The PDK used here is ASAP7 with modified .lib files: the timing, capacitance and power values were changed, while the .lef, .gds and wire RC files are unchanged. All results below are for the modified .lib, and differ from what the original PDK gives.

**config.mk**
```make
export PLATFORM = asap7
export DESIGN_NAME = bram_stream_reader
export DESIGN_NICKNAME = d
export VERILOG_FILES = /design/src/rtl/ntt_pkg.sv /design/src/rtl/skid_fifo2.sv /design/src/rtl/bram_stream_reader.sv
export SDC_FILE = /design/constraint.sdc
export NUM_CORES = 1
export LEC_CHECK = 0
export BC_NLDM_LIB_FILES = /design/modified/asap7sc7p5t_AO_RVT_FF_nldm_211120.lib /design/modified/asap7sc7p5t_INVBUF_RVT_FF_nldm_220122.lib /design/modified/asap7sc7p5t_OA_RVT_FF_nldm_211120.lib /design/modified/asap7sc7p5t_SIMPLE_RVT_FF_nldm_211120.lib /design/modified/asap7sc7p5t_SEQ_RVT_FF_nldm_220123.lib
export BUFFER_PORTS_ARGS = -buffer_cell BUFx4_ASAP7_75t_R
export CAP_MARGIN = 20
export CORE_MARGIN = 2.5
export CORE_UTILIZATION = 38
export CORNER = BC
export CTS_CLUSTER_SIZE = 28
export DETAILED_ROUTE_END_ITERATION = 6
export SYNTH_ARGS = -nofsm -noshare
export SYNTH_HDL_FRONTEND = slang
export SYNTH_HIERARCHICAL = 1
export SYNTH_MINIMUM_KEEP_SIZE = 0
export SYNTH_SLANG_ARGS = --single-unit
```
**constraint.sdc**
```tcl
# times in ps, capacitances in fF
create_clock -name clk -period 790 [get_ports clk]
set_input_delay 79 -clock clk [delete_from_list [all_inputs] [get_ports clk]]
set_output_delay 79 -clock clk [all_outputs]
set_load 1 [all_outputs]
```
**src/rtl/ntt_pkg.sv**
```systemverilog
// ntt_pkg: shared FSM state type and bit-reversal helper for the NTT read path
package ntt_pkg;
    typedef enum logic [1:0] {IDLE, RUN, DRAIN} state_t;
    function automatic logic [31:0] bitrev(input logic [31:0] x, input int w);
        logic [31:0] r;
        r = '0;
        for (int i = 0; i < w; i++) r[i] = x[w-1-i];
        return r;
    endfunction
endpackage

```
**src/rtl/skid_fifo2.sv**
```systemverilog
// skid_fifo2: 2-entry register FIFO holding words returned by the RAM
//   clk, reset : clock, async active-high reset
//   push, din  : write a word
//   pop        : remove the head word (caller only pops when count != 0)
//   count      : occupancy 0..2
//   head       : oldest word (slot 0)
module skid_fifo2 #(
    parameter int W = 33
) (
    input  logic         clk,
    input  logic         reset,
    input  logic         push,
    input  logic         pop,
    input  logic [W-1:0] din,
    output logic [1:0]   count,
    output logic [W-1:0] head
);
    logic [W-1:0] m1;
    logic [1:0]   wslot;
    // an incoming word lands in the slot left free after this cycle's pop
    assign wslot = count - {1'b0, pop};
    always_ff @(posedge clk or posedge reset)
        if (reset) begin
            head  <= '0;
            m1    <= '0;
            count <= '0;
        end else begin
            if (pop) head <= m1;
            if (push && wslot == 2'd0) head <= din;
            if (push && wslot == 2'd1) m1 <= din;
            count <= count + {1'b0, push} - {1'b0, pop};
        end
endmodule

```
**src/rtl/bram_stream_reader.sv**
```systemverilog
// bram_stream_reader: issues a run of RAM reads and streams the returned words
//   start/base/len : command, sampled in IDLE; len=0 completes with no reads
//   busy/done      : run in progress / one-cycle completion pulse
//   raddr/rdata    : RAM read port, data valid one cycle after raddr
//   m_valid/m_ready/m_data/m_last : output stream
//   brev           : bit-reversed read order, only with BRAM_RD_BITREV_EN
module bram_stream_reader
    import ntt_pkg::*;
#(
    parameter int DSIZE = 32,
    parameter int MSIZE = 1024,
    parameter int DEPTH = 10
) (
    input  logic             clk,
    input  logic             reset,
    input  logic             start,
    input  logic [DEPTH-1:0] base,
    input  logic [DEPTH:0]   len,
`ifdef BRAM_RD_BITREV_EN
    input  logic             brev,
`endif
    output logic             busy,
    output logic             done,
    output logic [DEPTH-1:0] raddr,
    input  logic [DSIZE-1:0] rdata,
    output logic             m_valid,
    input  logic             m_ready,
    output logic [DSIZE-1:0] m_data,
    output logic             m_last
);
    localparam logic [DEPTH-1:0] AMASK = DEPTH'(MSIZE - 1);
    state_t state, nxt;
    logic [DEPTH-1:0] base_q, raddr_q, off, addr;
    logic [DEPTH:0]   len_q, idx;
    logic [1:0]       cnt;
    logic [DSIZE:0]   head;
    logic             inflight, inflight_last, issue, pop, last_rd, drained;
    assign pop = m_valid & m_ready;
    // words buffered plus the one in flight must leave room, counting a same-cycle pop
    assign issue = state == RUN && ({1'b0, cnt} + {2'b0, inflight}) < (3'd2 + {2'b0, pop});
    assign last_rd = issue && idx + 1'b1 == len_q;
`ifdef BRAM_RD_BITREV_EN
    logic brev_q;
    assign off = brev_q ? DEPTH'(bitrev(32'(idx[DEPTH-1:0]), DEPTH)) : idx[DEPTH-1:0];
    always_ff @(posedge clk or posedge reset)
        if (reset) brev_q <= 1'b0;
        else if (state == IDLE && start) brev_q <= brev;
`else
    assign off = idx[DEPTH-1:0];
`endif
    assign addr = (base_q + off) & AMASK;
    assign raddr = issue ? addr : raddr_q;
    always_comb begin
        drained = cnt == 2'd0 && !inflight;
        nxt = state == IDLE ? (start ? (len == '0 ? DRAIN : RUN) : IDLE)
            : state == RUN ? (last_rd ? DRAIN : RUN)
            : (drained ? IDLE : DRAIN);
        busy = state == RUN || (state == DRAIN && !drained);
        done = state == DRAIN && drained;
    end
    always_ff @(posedge clk or posedge reset)
        if (reset) begin
            state         <= IDLE;
            base_q        <= '0;
            len_q         <= '0;
            idx           <= '0;
            raddr_q       <= '0;
            inflight      <= 1'b0;
            inflight_last <= 1'b0;
        end else begin
            state         <= nxt;
            inflight      <= issue;
            inflight_last <= last_rd;
            if (issue) begin
                raddr_q <= addr;
                idx     <= idx + 1'b1;
            end
            if (state == IDLE && start) begin
                base_q <= base;
                len_q  <= len;
                idx    <= '0;
            end
        end
    // the last-word flag travels with its data through the buffer
    skid_fifo2 #(.W(DSIZE + 1)) u_buf (
        .clk   (clk),
        .reset (reset),
        .push  (inflight),
        .pop   (pop),
        .din   ({inflight_last, rdata}),
        .count (cnt),
        .head  (head)
    );
    assign m_valid = cnt != 2'd0;
    assign m_data  = head[DSIZE-1:0];
    assign m_last  = m_valid & head[DSIZE];
endmodule
```
**asap7_excerpts/config.mk**
```make
# Some lines of asap7/config.mk
# The design's config.mk overrides what is set with ?=.
export DONT_USE_CELLS          = *x1p*_ASAP7* *xp*_ASAP7*
export DONT_USE_CELLS          += SDF* ICG*
export PLACE_DENSITY ?= 0.60
export MIN_ROUTING_LAYER       ?= M2
export MIN_CLK_ROUTING_LAYER   ?= M4
export MAX_ROUTING_LAYER       ?= M7
```
**asap7_excerpts/tech.lef**
```lef
# Some lines of asap7/lef/asap7_tech_1x_201209.lef
LAYER M1
  TYPE ROUTING ;
  DIRECTION VERTICAL ;
  PITCH 0.036 ;
  WIDTH 0.018 ;
END M1
LAYER M2
  TYPE ROUTING ;
  DIRECTION HORIZONTAL ;
  WIDTH 0.018 ;
  PITCH 0.045 0.036 ;
END M2
LAYER M3
  TYPE ROUTING ;
  DIRECTION VERTICAL ;
  PITCH 0.036 ;
  WIDTH 0.018 ;
END M3
LAYER M4
  TYPE ROUTING ;
  DIRECTION HORIZONTAL ;
  PITCH 0.048 ;
  WIDTH 0.024 ;
END M4
LAYER M5
  TYPE ROUTING ;
  DIRECTION VERTICAL ;
  PITCH 0.048 ;
  WIDTH 0.024 ;
END M5
LAYER M6
  TYPE ROUTING ;
  DIRECTION HORIZONTAL ;
  PITCH 0.064 ;
  WIDTH 0.032 ;
END M6
LAYER M7
  TYPE ROUTING ;
  DIRECTION VERTICAL ;
  PITCH 0.064 ;
  WIDTH 0.032 ;
  TYPE ROUTING ;
  DIRECTION VERTICAL ;
END M7
# Some lines of asap7/lef/asap7sc7p5t_28_R_1x_220121a.lef
SITE asap7sc7p5t
  CLASS CORE ;
  SIZE 0.054 BY 0.270 ;
END asap7sc7p5t
```
**asap7_excerpts/setRC.tcl**
```tcl
# Some lines of asap7/setRC.tcl
# kohm/um and fF/um, for estimates until the routed wires are extracted.
set_layer_rc -layer M2 -resistance 4.62311E-02 -capacitance 1.84542E-01
set_layer_rc -layer M3 -resistance 3.63251E-02 -capacitance 1.53955E-01
set_layer_rc -layer M4 -resistance 2.03083E-02 -capacitance 1.89434E-01
set_layer_rc -layer M5 -resistance 1.93005E-02 -capacitance 1.71593E-01
set_layer_rc -layer M6 -resistance 1.18619E-02 -capacitance 1.76146E-01
set_layer_rc -layer M7 -resistance 1.25311E-02 -capacitance 1.47030E-01
set_wire_rc -signal -resistance 3.23151E-02 -capacitance 1.73323E-01
set_wire_rc -clock -resistance 5.13971E-02 -capacitance 1.44549E-01
```
**asap7_excerpts/modified/cells.lib**
```liberty
/* modified .lib (not the original values) */
/* An excerpt, not the whole library; the values are the modified ones that the flow read. It holds,
   for a selection of cell families, the type with the most instances after synthesis of run 1. It
   also covers part of the worst setup path after synthesis of run 1. Some of that path's arcs have
   their delay table, with only the index points near the path's slews and loads. Of an arc's
   conditions, only those that set its delay on the path are kept. The other tables are samples, cut
   to their first index points. All files have the units and conditions of the first. Other cells,
   attributes and tables are omitted. */
/* /design/modified/asap7sc7p5t_AO_RVT_FF_nldm_211120.lib (modified) */
library (asap7sc7p5t_AO_RVT_FF_nldm_211120) {
  delay_model : table_lookup;
  capacitive_load_unit (1,ff);
  leakage_power_unit : "1pW";
  time_unit : "1ps";
  voltage_unit : "1V";
  nom_voltage : 0.77;
  lu_table_template (delay_template_7x7_x1) {
    variable_1 : input_net_transition;
    variable_2 : total_output_net_capacitance;
  }
  cell (AO21x1_ASAP7_75t_R) {
    area : 0.08748;
    leakage_power () {
      value : 47.5688;
    }
    pin (Y) {
      direction : output;
      function : "(A1 * A2) + (B)";
      timing () {
        related_pin : "A1";
        timing_sense : positive_unate;
        timing_type : combinational;
        cell_rise (delay_template_7x7_x1) {
          index_1 ("5, 10, 20");
          index_2 ("0.72, 1.44");
          values ( \
            "16.4894, 19.5313", \
            "17.6635, 20.7104", \
            "19.6074, 22.7101" \
          );
        }
      }
    }
    pin (A1) {
      direction : input;
      capacitance : 0.539407;
    }
    pin (A2) {
      direction : input;
      capacitance : 0.551731;
    }
    pin (B) {
      direction : input;
      capacitance : 0.551983;
    }
  }
}
/* /design/modified/asap7sc7p5t_INVBUF_RVT_FF_nldm_220122.lib (modified) */
library (asap7sc7p5t_INVBUF_RVT_FF_nldm_211120) {
  lu_table_template (delay_template_7x7_x1) {
    variable_1 : input_net_transition;
    variable_2 : total_output_net_capacitance;
  }
  cell (BUFx2_ASAP7_75t_R) {
    area : 0.0729;
    leakage_power () {
      value : 33.9217;
    }
    pin (Y) {
      direction : output;
      function : "A";
    }
    pin (A) {
      direction : input;
      capacitance : 0.519338;
    }
  }
  cell (BUFx3_ASAP7_75t_R) {
    area : 0.08748;
    pin (Y) {
      direction : output;
      function : "A";
      timing () {
        related_pin : "A";
        timing_sense : positive_unate;
        timing_type : combinational;
        cell_fall (delay_template_7x7_x1) {
          index_1 ("20, 40");
          index_2 ("2.88, 5.76");
          values ( \
            "16.0787, 18.4405", \
            "20.1783, 22.6449" \
          );
        }
      }
    }
    pin (A) {
      direction : input;
      capacitance : 0.624162;
    }
  }
  cell (INVx1_ASAP7_75t_R) {
    area : 0.04374;
    leakage_power () {
      value : 21.8529;
    }
    pin (Y) {
      direction : output;
      function : "!A";
      timing () {
        related_pin : "A";
        timing_sense : negative_unate;
        timing_type : combinational;
        cell_rise (delay_template_7x7_x1) {
          index_1 ("10, 20, 40");
          index_2 ("1.44, 2.88");
          values ( \
            "14.1236, 20.267", \
            "18.6029, 25.8796", \
            "24.7718, 34.5195" \
          );
        }
      }
    }
    pin (A) {
      direction : input;
      capacitance : 0.526461;
    }
  }
}
/* /design/modified/asap7sc7p5t_OA_RVT_FF_nldm_211120.lib (modified) */
library (asap7sc7p5t_OA_RVT_FF_nldm_211120) {
  lu_table_template (delay_template_7x7_x1) {
    variable_1 : input_net_transition;
    variable_2 : total_output_net_capacitance;
  }
  power_lut_template (power_template_7x7_x1) {
    variable_1 : input_transition_time;
    variable_2 : total_output_net_capacitance;
  }
  cell (OA21x2_ASAP7_75t_R) {
    area : 0.10206;
    leakage_power () {
      value : 79.3233;
    }
    pin (Y) {
      direction : output;
      function : "(A1 * B) + (A2 * B)";
      timing () {
        related_pin : "A2";
        timing_sense : positive_unate;
        timing_type : combinational;
        cell_rise (delay_template_7x7_x1) {
          index_1 ("10, 20, 40");
          index_2 ("1.44, 2.88");
          values ( \
            "16.2607, 18.749", \
            "18.9324, 21.4142", \
            "22.5876, 25.1342" \
          );
        }
      }
      internal_power () {
        related_pin : "B";
        when : "(!A1 * A2)";
        rise_power (power_template_7x7_x1) {
          index_1 ("5, 10");
          index_2 ("1.44, 2.88");
          values ( \
            "0.168036, 0.175812", \
            "0.16347, 0.17073" \
          );
        }
      }
    }
    pin (A1) {
      direction : input;
      capacitance : 0.550338;
    }
    pin (A2) {
      direction : input;
      capacitance : 0.577156;
    }
    pin (B) {
      direction : input;
      capacitance : 0.566326;
    }
  }
}
/* /design/modified/asap7sc7p5t_SIMPLE_RVT_FF_nldm_211120.lib (modified) */
library (asap7sc7p5t_SIMPLE_RVT_FF_nldm_250407) {
  lu_table_template (delay_template_7x7) {
    variable_1 : input_net_transition;
    variable_2 : total_output_net_capacitance;
  }
  power_lut_template (power_template_7x7) {
    variable_1 : input_transition_time;
    variable_2 : total_output_net_capacitance;
  }
  cell (AND3x1_ASAP7_75t_R) {
    area : 0.08748;
    cell_leakage_power : 39.979;
    leakage_power () {
      value : 39.979;
    }
    pin (Y) {
      direction : output;
      function : "(A * B * C)";
      timing () {
        related_pin : "A";
        timing_sense : positive_unate;
        timing_type : combinational;
        cell_rise (delay_template_7x7) {
          index_1 ("5, 10");
          index_2 ("0.72, 1.44, 2.88");
          values ( \
            "17.7982, 20.6908, 25.6302", \
            "19.2171, 22.0937, 27.0254" \
          );
        }
      }
    }
    pin (A) {
      direction : input;
      capacitance : 0.54879;
    }
    pin (B) {
      direction : input;
      capacitance : 0.514455;
    }
    pin (C) {
      direction : input;
      capacitance : 0.54215;
    }
  }
  cell (MAJx2_ASAP7_75t_R) {
    area : 0.13122;
    cell_leakage_power : 97.9634;
    leakage_power () {
      value : 97.9634;
    }
    pin (Y) {
      direction : output;
      function : "(A * B) + (A * C) + (B * C)";
      timing () {
        related_pin : "C";
        timing_sense : positive_unate;
        timing_type : combinational;
        when : "(!A * B)";
        cell_fall (delay_template_7x7) {
          index_1 ("10, 20, 40");
          index_2 ("1.44, 2.88");
          values ( \
            "20.2077, 22.6742", \
            "22.5768, 25.0381", \
            "26.3986, 28.9255" \
          );
        }
      }
    }
    pin (A) {
      direction : input;
      capacitance : 0.613883;
    }
    pin (B) {
      direction : input;
      capacitance : 1.16315;
    }
    pin (C) {
      direction : input;
      capacitance : 1.00167;
    }
  }
  cell (NAND2x1_ASAP7_75t_R) {
    area : 0.08748;
    cell_leakage_power : 36.5114;
    leakage_power () {
      value : 36.5114;
    }
    pin (Y) {
      direction : output;
      function : "(!A) + (!B)";
      timing () {
        related_pin : "A";
        timing_sense : negative_unate;
        timing_type : combinational;
        cell_rise (delay_template_7x7) {
          index_1 ("5, 10");
          index_2 ("0.72, 1.44");
          values ( \
            "7.13454, 8.97662", \
            "8.64246, 10.4955" \
          );
        }
      }
      internal_power () {
        related_pin : "B";
        rise_power (power_template_7x7) {
          index_1 ("5, 10, 20");
          index_2 ("0.72, 1.44");
          values ( \
            "0.176115, 0.19255", \
            "0.160627, 0.174886", \
            "0.155152, 0.163682" \
          );
        }
      }
    }
    pin (A) {
      direction : input;
      capacitance : 0.798445;
    }
    pin (B) {
      direction : input;
      capacitance : 0.799607;
    }
  }
  cell (NOR2x1_ASAP7_75t_R) {
    area : 0.08748;
    cell_leakage_power : 32.111;
    leakage_power () {
      value : 32.111;
    }
    pin (Y) {
      direction : output;
      function : "(!A * !B)";
      timing () {
        related_pin : "A";
        timing_sense : negative_unate;
        timing_type : combinational;
        cell_rise (delay_template_7x7) {
          index_1 ("5, 10, 20");
          index_2 ("0.72, 1.44");
          values ( \
            "8.16867, 10.443", \
            "9.63594, 11.9828", \
            "11.5263, 14.3244" \
          );
        }
      }
    }
    pin (A) {
      direction : input;
      capacitance : 1.10033;
    }
    pin (B) {
      direction : input;
      capacitance : 1.11523;
    }
  }
  cell (OR3x1_ASAP7_75t_R) {
    area : 0.08748;
    cell_leakage_power : 31.3069;
    leakage_power () {
      value : 31.3069;
    }
    pin (Y) {
      direction : output;
      function : "(A) + (B) + (C)";
      timing () {
        related_pin : "A";
        timing_sense : positive_unate;
        timing_type : combinational;
        cell_fall (delay_template_7x7) {
          index_1 ("5, 10");
          index_2 ("0.72, 1.44");
          values ( \
            "16.3792, 18.7128", \
            "17.4998, 19.8247" \
          );
        }
      }
    }
    pin (A) {
      direction : input;
      capacitance : 0.666769;
    }
    pin (B) {
      direction : input;
      capacitance : 0.625451;
    }
    pin (C) {
      direction : input;
      capacitance : 0.659193;
    }
  }
  cell (TIEHIx1_ASAP7_75t_R) {
    area : 0.04374;
    cell_leakage_power : 0.363235;
    leakage_power () {
      value : 0.363235;
    }
    pin (H) {
      direction : output;
      function : "1";
    }
  }
  cell (XNOR2x2_ASAP7_75t_R) {
    area : 0.16038;
    cell_leakage_power : 72.5516;
    leakage_power () {
      value : 72.5516;
    }
    pin (Y) {
      direction : output;
      function : "(A * B) + (!A * !B)";
      timing () {
        related_pin : "A";
        timing_sense : non_unate;
        timing_type : combinational;
        cell_rise (delay_template_7x7) {
          index_1 ("5, 10, 20");
          index_2 ("1.44, 2.88, 5.76");
          values ( \
            "32.9691, 36.5743, 43.0469", \
            "34.8062, 38.42, 44.886", \
            "38.0215, 41.6307, 48.1134" \
          );
        }
      }
    }
    pin (A) {
      direction : input;
      capacitance : 1.10388;
    }
    pin (B) {
      direction : input;
      capacitance : 1.03463;
    }
  }
}
/* /design/modified/asap7sc7p5t_SEQ_RVT_FF_nldm_220123.lib (modified) */
library (asap7sc7p5t_SEQ_RVT_FF_nldm_220123) {
  lu_table_template (delay_template_7x7) {
    variable_1 : input_net_transition;
    variable_2 : total_output_net_capacitance;
  }
  power_lut_template (passive_power_template_7x1) {
    variable_1 : input_transition_time;
  }
  cell (DFFASRHQNx1_ASAP7_75t_R) {
    area : 0.37908;
    leakage_power () {
      value : 89.6154;
    }
    pin (QN) {
      direction : output;
      function : "IQN";
      timing () {
        related_pin : "CLK";
        timing_sense : non_unate;
        timing_type : rising_edge;
        cell_fall (delay_template_7x7) {
          index_1 ("5, 10");
          index_2 ("0.72, 1.44, 2.88");
          values ( \
            "57.7054, 63.8963, 73.8754", \
            "60.1263, 66.3251, 76.3053" \
          );
        }
      }
    }
    pin (CLK) {
      direction : input;
      capacitance : 0.452837;
      internal_power () {
        when : "(!D * !RESETN * !SETN * !QN)";
        rise_power (passive_power_template_7x1) {
          index_1 ("5, 10");
          values ( \
            "0.217425, 0.214279" \
          );
        }
      }
    }
    pin (D) {
      direction : input;
      capacitance : 0.561086;
    }
    pin (RESETN) {
      direction : input;
      capacitance : 0.722618;
    }
    pin (SETN) {
      direction : input;
      capacitance : 1.04801;
    }
    ff (IQN,IQNN) {
      clear : "!SETN";
      clocked_on : "CLK";
      next_state : "!D";
      preset : "!RESETN";
    }
  }
}
```
Results with the modified .lib:
-- The excerpt's cells in the synthesized netlist of run 1
- instances and area (library cell ; number ; area of all instances (sq um)):
    DFFASRHQNx1 ; 114 ; 43.215
    INVx1 ; 93 ; 4.068
    OA21x2 ; 68 ; 6.940
    NAND2x1 ; 66 ; 5.774
    AO21x1 ; 50 ; 4.374
    BUFx2 ; 27 ; 1.968
    XNOR2x2 ; 18 ; 2.887
    AND3x1 ; 9 ; 0.787
    OR3x1 ; 9 ; 0.787
    NOR2x1 ; 8 ; 0.700
    BUFx3 ; 6 ; 0.525
    MAJx2 ; 5 ; 0.656
    TIEHIx1 ; 2 ; 0.087
    other types (33) ; 148 ; 18.167
    total ; 623 ; 90.935

-- Slew, load and delay along the worst setup path after synthesis of run 1
OpenSTA, ideal clock, no wires.
- kind: register to output
- clock arrival at the launching flip-flop: 0.0 ps
- arc by arc (library cell ; arc ; edge in and out ; input transition (ps) ; output load (fF) ; cell delay (ps)):
    DFFASRHQNx1 ; CLK->QN ; rise->fall ; 0.0 ; 0.62 ; 54.5
    BUFx3 ; A->Y ; fall->fall ; 21.7 ; 5.25 ; 18.4
    INVx1 ; A->Y ; fall->rise ; 10.7 ; 2.70 ; 19.9
    FAx1 ; B->CON ; rise->fall ; 29.6 ; 1.53 ; 21.7
    INVx1 ; A->Y ; fall->rise ; 27.2 ; 1.53 ; 21.4
    FAx1 ; CI->CON ; rise->fall ; 26.0 ; 2.10 ; 22.2
    MAJx2 ; C->Y ; fall->fall ; 34.7 ; 1.46 ; 25.4
    OA221x2 ; B2->Y ; fall->fall ; 9.9 ; 1.25 ; 23.3
    OR3x1 ; A->Y ; fall->fall ; 9.9 ; 0.39 ; 16.4
    OA211x2 ; C->Y ; fall->fall ; 6.3 ; 1.10 ; 26.3
    XNOR2x2 ; A->Y ; fall->rise ; 10.2 ; 0.58 ; 32.7
    OA21x2 ; A2->Y ; rise->rise ; 10.3 ; 1.56 ; 16.5
- data arrival time: 298.6 ps
- required time: 711.0 ps
- slack: 412.4 ps

Results with the modified .lib:
==> summary.txt, run 1 <==
DR WL/cell: 2.12 um
clock skew: 6.00 ps
Max VDD drop: 2.43 mV
Global Route Usage Sum: 5.77%
RePlAce Congestion: 0.537
post-synthesis compound-gate area fraction: 24.1%
first-pass GRT wire length: 3080 um
Cells after Synth: 623
Clock power frac: 23.0%
cell type with the largest total area after synthesis: DFFASRHQNx1
sequential-to-total area share from yosys stat: 47.5%
CP Capture Type: register
share of the synthesized area in the top cell type: 47.5%
DRT iter0 DRCs: 150
Rows: 56
CP Max Fanout: 70
largest net degree at the start of global routing: 71
Max Transition Viols Final: 0
Max Freq: 1920 MHz
Worst Tran Pin Value: 222 ps
LEAKAGE: 30.3 nW
core area: 233 sq um
Worst-path clk slew: 11 ps
Worst setup SP type: register
DRT antenna net count: 0
DRT Pass-1 Iters: 4
TritonCTS buffer count: 17
Routed WL: 2000 um
RSZ-0062 raised after global routing: no
simple-gate share of the synthesized area: 13.2%
diode count: 0
Yosys warning count: 33
MaxCap Viol Count: 0
routed via count: 6,257
most common cell in the netlist: DFFASRHQNx1
WS Path Type: reg2reg
Clk Latency, worst-skew pair: 53 ps
main flop type after synthesis: DFFASRHQNx1
Overflow after GRT: 0
Avg Cell Area, Syn: 0.146 sq um
Post-CTS Setup Bufs: 0
share of power burned in registers: 25.5%
pwr dens: 9600 nW/um^2
largest family of logic cells by synthesized area: compound AO/OA/AOI/OAI gates
starting density of the core: 39.1%
M3 wire length: 948 um
Ports: 103
H-Tree Depth: 4
share of cells above drive strength 1: 40.0%
fill count: 1,196
post-synthesis adder-cell area fraction: 1.17%
period utilization: 65.9%
Worst EP arrival: 547 ps
routed wl M4: 167 um
Final #Nets: 878
Switching Share: 36.9%
routed vias/inst: 6.63
flops & latches, synth: 114
design area: 113 sq um
worst hold-check path type: in2reg
Port Buffer Count: 102
Setup TNS Final: 0 ps
Residual DRC: 0
Synth cell types: 46
area delta synth->final: 24.4%
maximum clock path buffer count: 2
Hold Vio Cnt, Final: 0
vias in the first global route: 5,836
Logic pwr share: 51.5%
total net switching power: 0.401 mW
Final setup viols: 0
top cells by area, synth: DFFASRHQNx1 (48%), OA21x2 (7.6%), NAND2x1 (6.3%), AO21x1 (4.8%), OA211x2 (4.5%)
Pint: 0.685 mW
required time of the critical path: 817 ps
post-synthesis cell area: 90.9 sq um
post-synthesis xor/xnor area fraction: 5.71%
Die Area: 419 sq um
commonest cells in the netlist: DFFASRHQNx1 (114), INVx1 (93), OA21x2 (68), NAND2x1 (66), AO21x1 (50)
M2 Wirelength: 777 um
die width: 20.5 um
max_slew headroom: 30.7%
CTS resizes: 0
clock sinks: 114
hold buffers post-CTS: 0
fin crit period: 520 ps
Root Buffer: BUFx4
Die H: 20.5 um
Post-DP Area: 106 sq um
fraction of registers with async set/reset: 100%
status: finished clean
hpwl dp: 1440 um
CTS tree: built
cells in the final DEF (no fill, tap or decap), types with 3 or more instances in the layout:
cell type    count
XNOR2x2         18
BUFx10          16
MAJx2            5
AOI21x1          6
INVx4            4
BUFx4          103
INVx1           91
XOR2x2          10
AO21x2          30
OR4x1            4
OA211x2         35
NAND2x1         66
NOR2x1           7
OA21x2          68
AO21x1          50
AND2x2           5
BUFx16f          4
INVx2            3
OR3x1            9
OR2x2            8
DFFASRHQNx1    114
AND3x1           9
TIEHIx1        114
OAI21x1         10
worst max-delay path: stages, from the launching register on:
cell and delay (ps):
DFFASRHQNx1 85, INVx1 36, NOR2x1 32, NOR2x2 99, NAND2x1 15, OR3x1 70
NAND2x1 103, OA21x2 32
final timing paths:
path / start / to / slack [ps] / cells past startpoint
max: u_buf/count[0] / u_buf/m1[20] / 270 / 7
min: base[7] / base_q[7] / 36 / 2
max reg2reg: u_buf/count[0] / u_buf/m1[20] / 270 / 7
min reg2reg: raddr_q[1] / raddr_q[1] / 58 / 1
max in group asynchronous: reset / len_q[1] / 674 / 2
min in group asynchronous: reset / u_buf/head[15] / 40 / 3
stage by stage:
stage               std cells  worst slack [ps]  hold WS, ps  util, %  power (mW)
finish                    944               270         35.5     48.6        1.09
floorplan                 735               412         58.8        -       0.713
global placement          911               297         58.3     45.7       0.835
CTS                       943               281         35.2     48.5        1.09
detailed placement        911               284         57.9     45.7       0.843
global route              944               250         32.9     48.6        1.13
metal layers:
layer  global-route usage [%]  vias to the layer above  part of all wire (%)
M1                          -                     2327                     -
M6                          0                        0                     0
M5                       2.33                        0                   5.2
M3                       11.3                      346                    47
M4                       2.23                       69                   8.4
M2                       12.4                     3515                    39
M7                          0                        -                     0
power by group through the flow:
| stage | combinational, mW | clock [mW] | sequential [mW] |
|---|---|---|---|
| 2_1_floorplan | 0.449 | 0 | 0.264 |
| 3_3_place_gp | 0.556 | 0 | 0.279 |
| 3_5_place_dp | 0.563 | 0 | 0.279 |
| 4_1_cts | 0.566 | 0.252 | 0.277 |
| 5_1_grt | 0.592 | 0.259 | 0.282 |
| 6_report | 0.560 | 0.250 | 0.277 |
cell type report:
cell class | instances | area, sq um | share of cell area (%)
flip-flops and latches | 114 | 43.2 | 38.2
multi-input cells | 374 | 40.2 | 35.5
repair buffers | 104 | 10.8 | 9.56
tie cells | 114 | 4.99 | 4.41
clock buffers | 21 | 4.51 | 3.98
inverters | 94 | 4.16 | 3.67
well taps | 112 | 3.27 | 2.89
clock inverters | 11 | 1.97 | 1.74
cells by family after synthesis:
group,after synthesis
AO/OA/AOI/OAI,209
XOR/XNOR,32
flip-flops,114
other,2
buffers and inverters,133
adder cells (fa/ha/maj),7
AND/OR/NAND/NOR,126
sequential cells by signal, summed over array words and instances, names as in the netlist, 2 cells and up:
register,cells
state,2
len_q,11
u_buf/head,33
u_buf/m1,33
u_buf/count,2
base_q,10
raddr_q,10
idx,11
Note: power is estimated with default switching activity, not from simulation.
==> run 2, diff against run 1 <==
==> constraint.sdc (replaced) <==
# times in ps, capacitances in fF
create_clock -name clk -period 450 [get_ports clk]
set_input_delay 45 -clock clk [delete_from_list [all_inputs] [get_ports clk]]
set_output_delay 45 -clock clk [all_outputs]
set_load 1 [all_outputs]
Results with the modified .lib:
==> run 2 against run 1 <==
- worst setup slack worse by 240 ps
- worst hold slack lost 32 ps
- sequential share of layout area down 0.36 points
- via count fell by 0.30%
- clock power rose by 84%
- routed wire length unchanged
- register-to-register slack lost 190 ps
- critical path type is now reg2out
- critical endpoint is now raddr[9]
==> summary.txt, run 2 (same netlist as run 1, synthesis figures left out) <==
Setup TNS Final: 0 ps
Die Area: 419 sq um
worst-path cell chain: INVx1 -> FAx1 -> INVx1 -> FAx1 -> MAJx2 -> OA221x2 -> OR3x1 -> OA211x2 -> XNOR2x2 -> OA21x2 -> BUFx4
Residual DRC: 0
required time of the critical path: 405 ps
CP Capture Type: output pin
status: finished clean
Clk Latency, worst-skew pair: 51 ps
worst reg2reg endpoint: u_buf/m1[1]
Ports: 103
maximum clock path buffer count: 2
hold depth: 2
DRT Pass-1 Iters: 4
die width: 20.5 um
WS Path Type: reg2out
routing usage on M4: 2.31%
min-delay src: base[4]
Overflow after GRT: 0
DRT iter0 DRCs: 174
diode count: 0
Final Power: 1.93 mW
CP Max Fanout: 2
core area: 233 sq um
Die H: 20.5 um
CP max-delay cell: DFFASRHQNx1
DR WL/cell: 2.08 um
worst hold-check path type: in2reg
Reg2Reg Launch Point: u_buf/count[0]
Global Route Usage Sum: 5.84%
fin crit period: 423 ps
Routed WL: 2000 um
pwr dens: 16,900 nW/um^2
Worst-path clk slew: 10 ps
Top Registers: u_buf/head x33, u_buf/m1 x33
CTS resizes: 0
period utilization: 94.1%
Worst setup SP type: register
Max Freq: 2360 MHz
Worst path max stage delay: 66 ps
MaxCap Viol Count: 0
GRT Max-Usage Layer: M2
Rows: 56
RSZ-0062 raised after global routing: no
TritonCTS buffer count: 17
critical path launch point: idx[1]
share of cells above drive strength 1: 41.1%
vias in the first global route: 5,868
Reg2Reg Setup Slack: 76 ps
DRT antenna net count: 0
starting density of the core: 39.1%
commonest cells after routing, fill and taps aside: DFFASRHQNx1 (114), TIEHIx1 (114), BUFx4 (103), INVx1 (91), OA21x2 (68)
LEAKAGE: 30.6 nW
GR Util M2: 12.6%
RePlAce Congestion: 0.537
R2R depth: 8
Max Transition Viols Final: 0
largest net degree at the start of global routing: 47
routed vias/inst: 6.50
clock sinks: 114
Hold Vio Cnt, Final: 0
routed via count: 6,238
area delta synth->final: 25.6%
Final setup viols: 0
fill count: 1,190
H-Tree Depth: 4
clock skew: 3.40 ps
max_slew headroom: 31.0%
Worst EP arrival: 378 ps
Root Buffer: BUFx4
Max VDD drop: 4.12 mV
Final #Nets: 893
Worst Tran Pin Value: 221 ps
Port Buffer Count: 102
M3 capacity usage during global routing: 11.5%
hpwl dp: 1470 um
CTS tree: built
WHS Endpoint: base_q[4]
first-pass GRT wire length: 3130 um
[run 2: cell count changes in the layout (fill, tap and decap cells not counted), sizes merged]
cell,previous run,this run
CKINVDC,4,3
BUF,125,141
[run 2: worst max-delay path, delay by kind of cell, from the launching register on]
family / cells / cell delay (ps)
simple gates: 1 / 17
compound gates: 3 / 66
xor+xnor: 1 / 33
fa+ha+maj: 3 / 77
flops: 1 / 66
buf+inv: 3 / 68
[run 2: final cells by class]
cell class / instances / area, sq um / area share [%]
Sequential cell: 114 / 43.2 / 37.8
Timing Repair Buffer: 119 / 11.8 / 10.3
Clock buffer: 22 / 4.97 / 4.35
Tap cell: 112 / 3.27 / 2.86
Inverter: 94 / 4.16 / 3.64
Multi-Input combinational cell: 374 / 40.2 / 35.2
Clock inverter: 10 / 1.60 / 1.40
Tie cell: 114 / 4.99 / 4.37
[run 2: per-layer routing]
layer  vias to the layer above  wire (um)  share of wire (%)
M6                           0          0                  0
M3                         297        958                 48
M1                        2358          -                  -
M2                        3510        771                 39
M4                          73        161                8.1
M5                           0        108                5.4
M7                           -          0                  0
[run 2: how the worst max path moves through the flow]
stage,end,slack (ps),depth (start not counted)
3_5_place_dp,u_buf/m1[27],81,8
3_3_place_gp,raddr[9],84,11
2_1_floorplan,raddr[9],106,11
6_report,raddr[9],27,11
4_1_cts,raddr[9],24,11
5_1_grt,raddr[9],13,11
[run 2: metrics by stage]
step / utilization (%) / hold WS [ps] / setup WS [ps] / instance area (sq um) / cells
6_report: 49.1 / 3.67 / 26.7 / 114 / 959
5_1_grt: 49.1 / 0.0612 / 12.6 / 114 / 959
4_1_cts: 48.9 / 1.66 / 23.9 / 114 / 952
3_5_place_dp: 46.0 / 58.5 / 81.1 / 107 / 920
3_3_place_gp: 46.0 / 58.1 / 83.9 / 107 / 920
2_1_floorplan: - / 44.0 / 106 / 95.8 / 735
[run 2: power breakdown]
group | switching (mW) | total [mW] | leakage, nW | internal [mW]
Sequential | 0.0818 | 0.477 | 6.45 | 0.395
Clock | 0.173 | 0.461 | 2.40 | 0.288
Combinational | 0.451 | 0.995 | 21.7 | 0.544
Total | 0.706 | 1.93 | 30.6 | 1.23
[run 2: repair_timing]
item | CTS | global route
setup buffers | 0 | 0
hold buffers | 0 | 7
hold endpoints to repair | 0 | 7
==> run 3, diff against run 2 <==
--- a/config.mk
+++ b/config.mk
@@ -13,6 +13,8 @@
 export CORNER = BC
 export CTS_CLUSTER_SIZE = 28
 export DETAILED_ROUTE_END_ITERATION = 6
+export REMOVE_ABC_BUFFERS = 1
+export SKIP_CTS_REPAIR_TIMING = 1
 export SYNTH_ARGS = -nofsm -noshare
 export SYNTH_HDL_FRONTEND = slang
 export SYNTH_HIERARCHICAL = 1
Results with the modified .lib:
==> run 3 against run 2 <==
- combinational power is essentially flat
- sequential power is essentially flat
- total power shrank 1.9%
- maximum frequency shrank 0.61%
- critical path depth grew 1
- worst setup slack lost 2.6 ps
- via count shrank 1.0%
- clock skew shrank 0.18 ps
- utilization shrank 0.68 points
- largest power group unchanged
==> summary.txt, run 3 (same netlist as run 1, synthesis figures left out) <==
status: finished clean
DRT Pass-1 Iters: 3
non-filler instance count after layout: 950
CP delay by family, top: buffers and inverters
Overflow after GRT: 0
Worst-path clk slew: 9 ps
core area: 233 sq um
TritonCTS buffer count: 17
Worst Tran Pin Value: 218 ps
clock skew: 3.22 ps
CP max-delay cell: DFFASRHQNx1
WP buf/inv: 4
Storage cell area: 43.2 sq um
CP Capture Type: output pin
DRT antenna net count: 0
H-Tree Depth: 4
starting density of the core: 39.1%
Final Power: 1.90 mW
routed wl M4: 169 um
Max VDD drop: 4.93 mV
Rows: 56
CTS tree: built
period utilization: 94.6%
Max Transition Viols Final: 0
RePlAce Congestion: 0.532
Final setup viols: 0
Ports: 103
hpwl dp: 1390 um
Min Hold Slack: 3.29 ps
Max Freq: 2350 MHz
Worst setup SP type: register
CP Max Fanout: 6
die width: 20.5 um
Final #Nets: 884
Worst path max stage delay: 59 ps
Clk Latency, worst-skew pair: 51 ps
routed via count: 6,173
pre-CTS setup slack: 79.4 ps
fill count: 1,163
Cells after DPL: 918
Die Area: 419 sq um
Top Registers: u_buf/head x33, u_buf/m1 x33
vias in the first global route: 5,880
LEAKAGE: 30.1 nW
DR WL/cell: 2.10 um
max_slew headroom: 31.9%
Worst EP arrival: 381 ps
Final WS setup: 24.2 ps
routed vias/inst: 6.50
Die H: 20.5 um
Hold Vio Cnt, Final: 0
worst hold-check path type: in2async
largest net degree at the start of global routing: 69
Port Buffer Count: 102
M2 Wirelength: 801 um
diode count: 0
maximum clock path buffer count: 2
Multi-input gate area: 40.2 sq um
required time of the critical path: 405 ps
DRT iter0 DRCs: 161
MaxCap Viol Count: 0
share of cells above drive strength 1: 40.5%
first-pass GRT wire length: 3120 um
Residual DRC: 0
pwr dens: 16,900 nW/um^2
worst-path cell chain: BUFx3 -> INVx1 -> FAx1 -> INVx1 -> FAx1 -> MAJx2 -> OA221x2 -> OR3x1 -> OA211x2 -> XNOR2x2 -> OA21x2 -> BUFx4
Root Buffer: BUFx4
WS Path Type: reg2out
Routed WL: 2000 um
commonest cells after routing, fill and taps aside: DFFASRHQNx1 (114), TIEHIx1 (114), BUFx4 (103), INVx1 (91), OA21x2 (68)
RSZ-0062 raised after global routing: no
fin crit period: 426 ps
M3 wire length: 946 um
area delta synth->final: 23.8%
Global Route Usage Sum: 5.81%
clock sinks: 114
run 3: cell types whose count changed in the layout (fill, tap and decap cells not counted):
cell / delta
BUFx2: -6
INVx4: +3
BUFx16f: -2
BUFx3: -2
BUFx8: +1
CKINVDCx5p33: -1
CKINVDCx6p67: -1
INVx5: -1
run 3: worst paths after layout:
path	slack [ps]	from	endpoint	cells after the start
min in group clk	5	base[8]	base_q[8]	2
worst max register to register	92	u_buf/count[0]	u_buf/head[31]	6
worst min-delay path	3	reset	u_buf/m1[1]	3
worst max-delay path	24	idx[1]	raddr[9]	12
max in group asynchronous	370	reset	len_q[5]	2
worst min register to register	59	raddr_q[1]	raddr_q[1]	1
run 3: worst min-delay path: stages:
cell   delay (ps)
BUFx4          14
INVx2           6
BUFx3          29
run 3: area by class of cell:
cell class | count | share of cell area (%)
Timing Repair Buffer | 110 | 9.87
Clock inverter | 10 | 0.971
Inverter | 94 | 3.69
Clock buffer | 22 | 4.07
Tie cell | 114 | 4.43
Tap cell | 112 | 2.90
Sequential cell | 114 | 38.4
Multi-Input combinational cell | 374 | 35.7
run 3: metrics by stage:
step / utilization (%) / TNS [ps] / cell area [sq um]
after CTS: 48.4 / 0 / 113
after floorplan: - / -3027 / 92.5
final: 48.4 / 0 / 113
after global routing: 48.4 / 0 / 113
after detailed placement: 46.0 / 0 / 107
after global placement: 46.0 / 0 / 107
run 3: power breakdown:
| part | internal (mW) | total, mW | switching, mW |
|---|---|---|---|
| clock network | 0.261 | 0.427 | 0.166 |
| logic | 0.544 | 0.995 | 0.451 |
| registers | 0.396 | 0.476 | 0.0801 |
run 3: layer usage:
| metal | share of wire, % | track usage (%) |
|---|---|---|
| M2 | 40 | 13.0 |
| M3 | 47 | 11.2 |
| M4 | 8.5 | 2.34 |
| M5 | 4.0 | 1.88 |
| M6 | 0 | 0 |
| M7 | 0 | 0 |
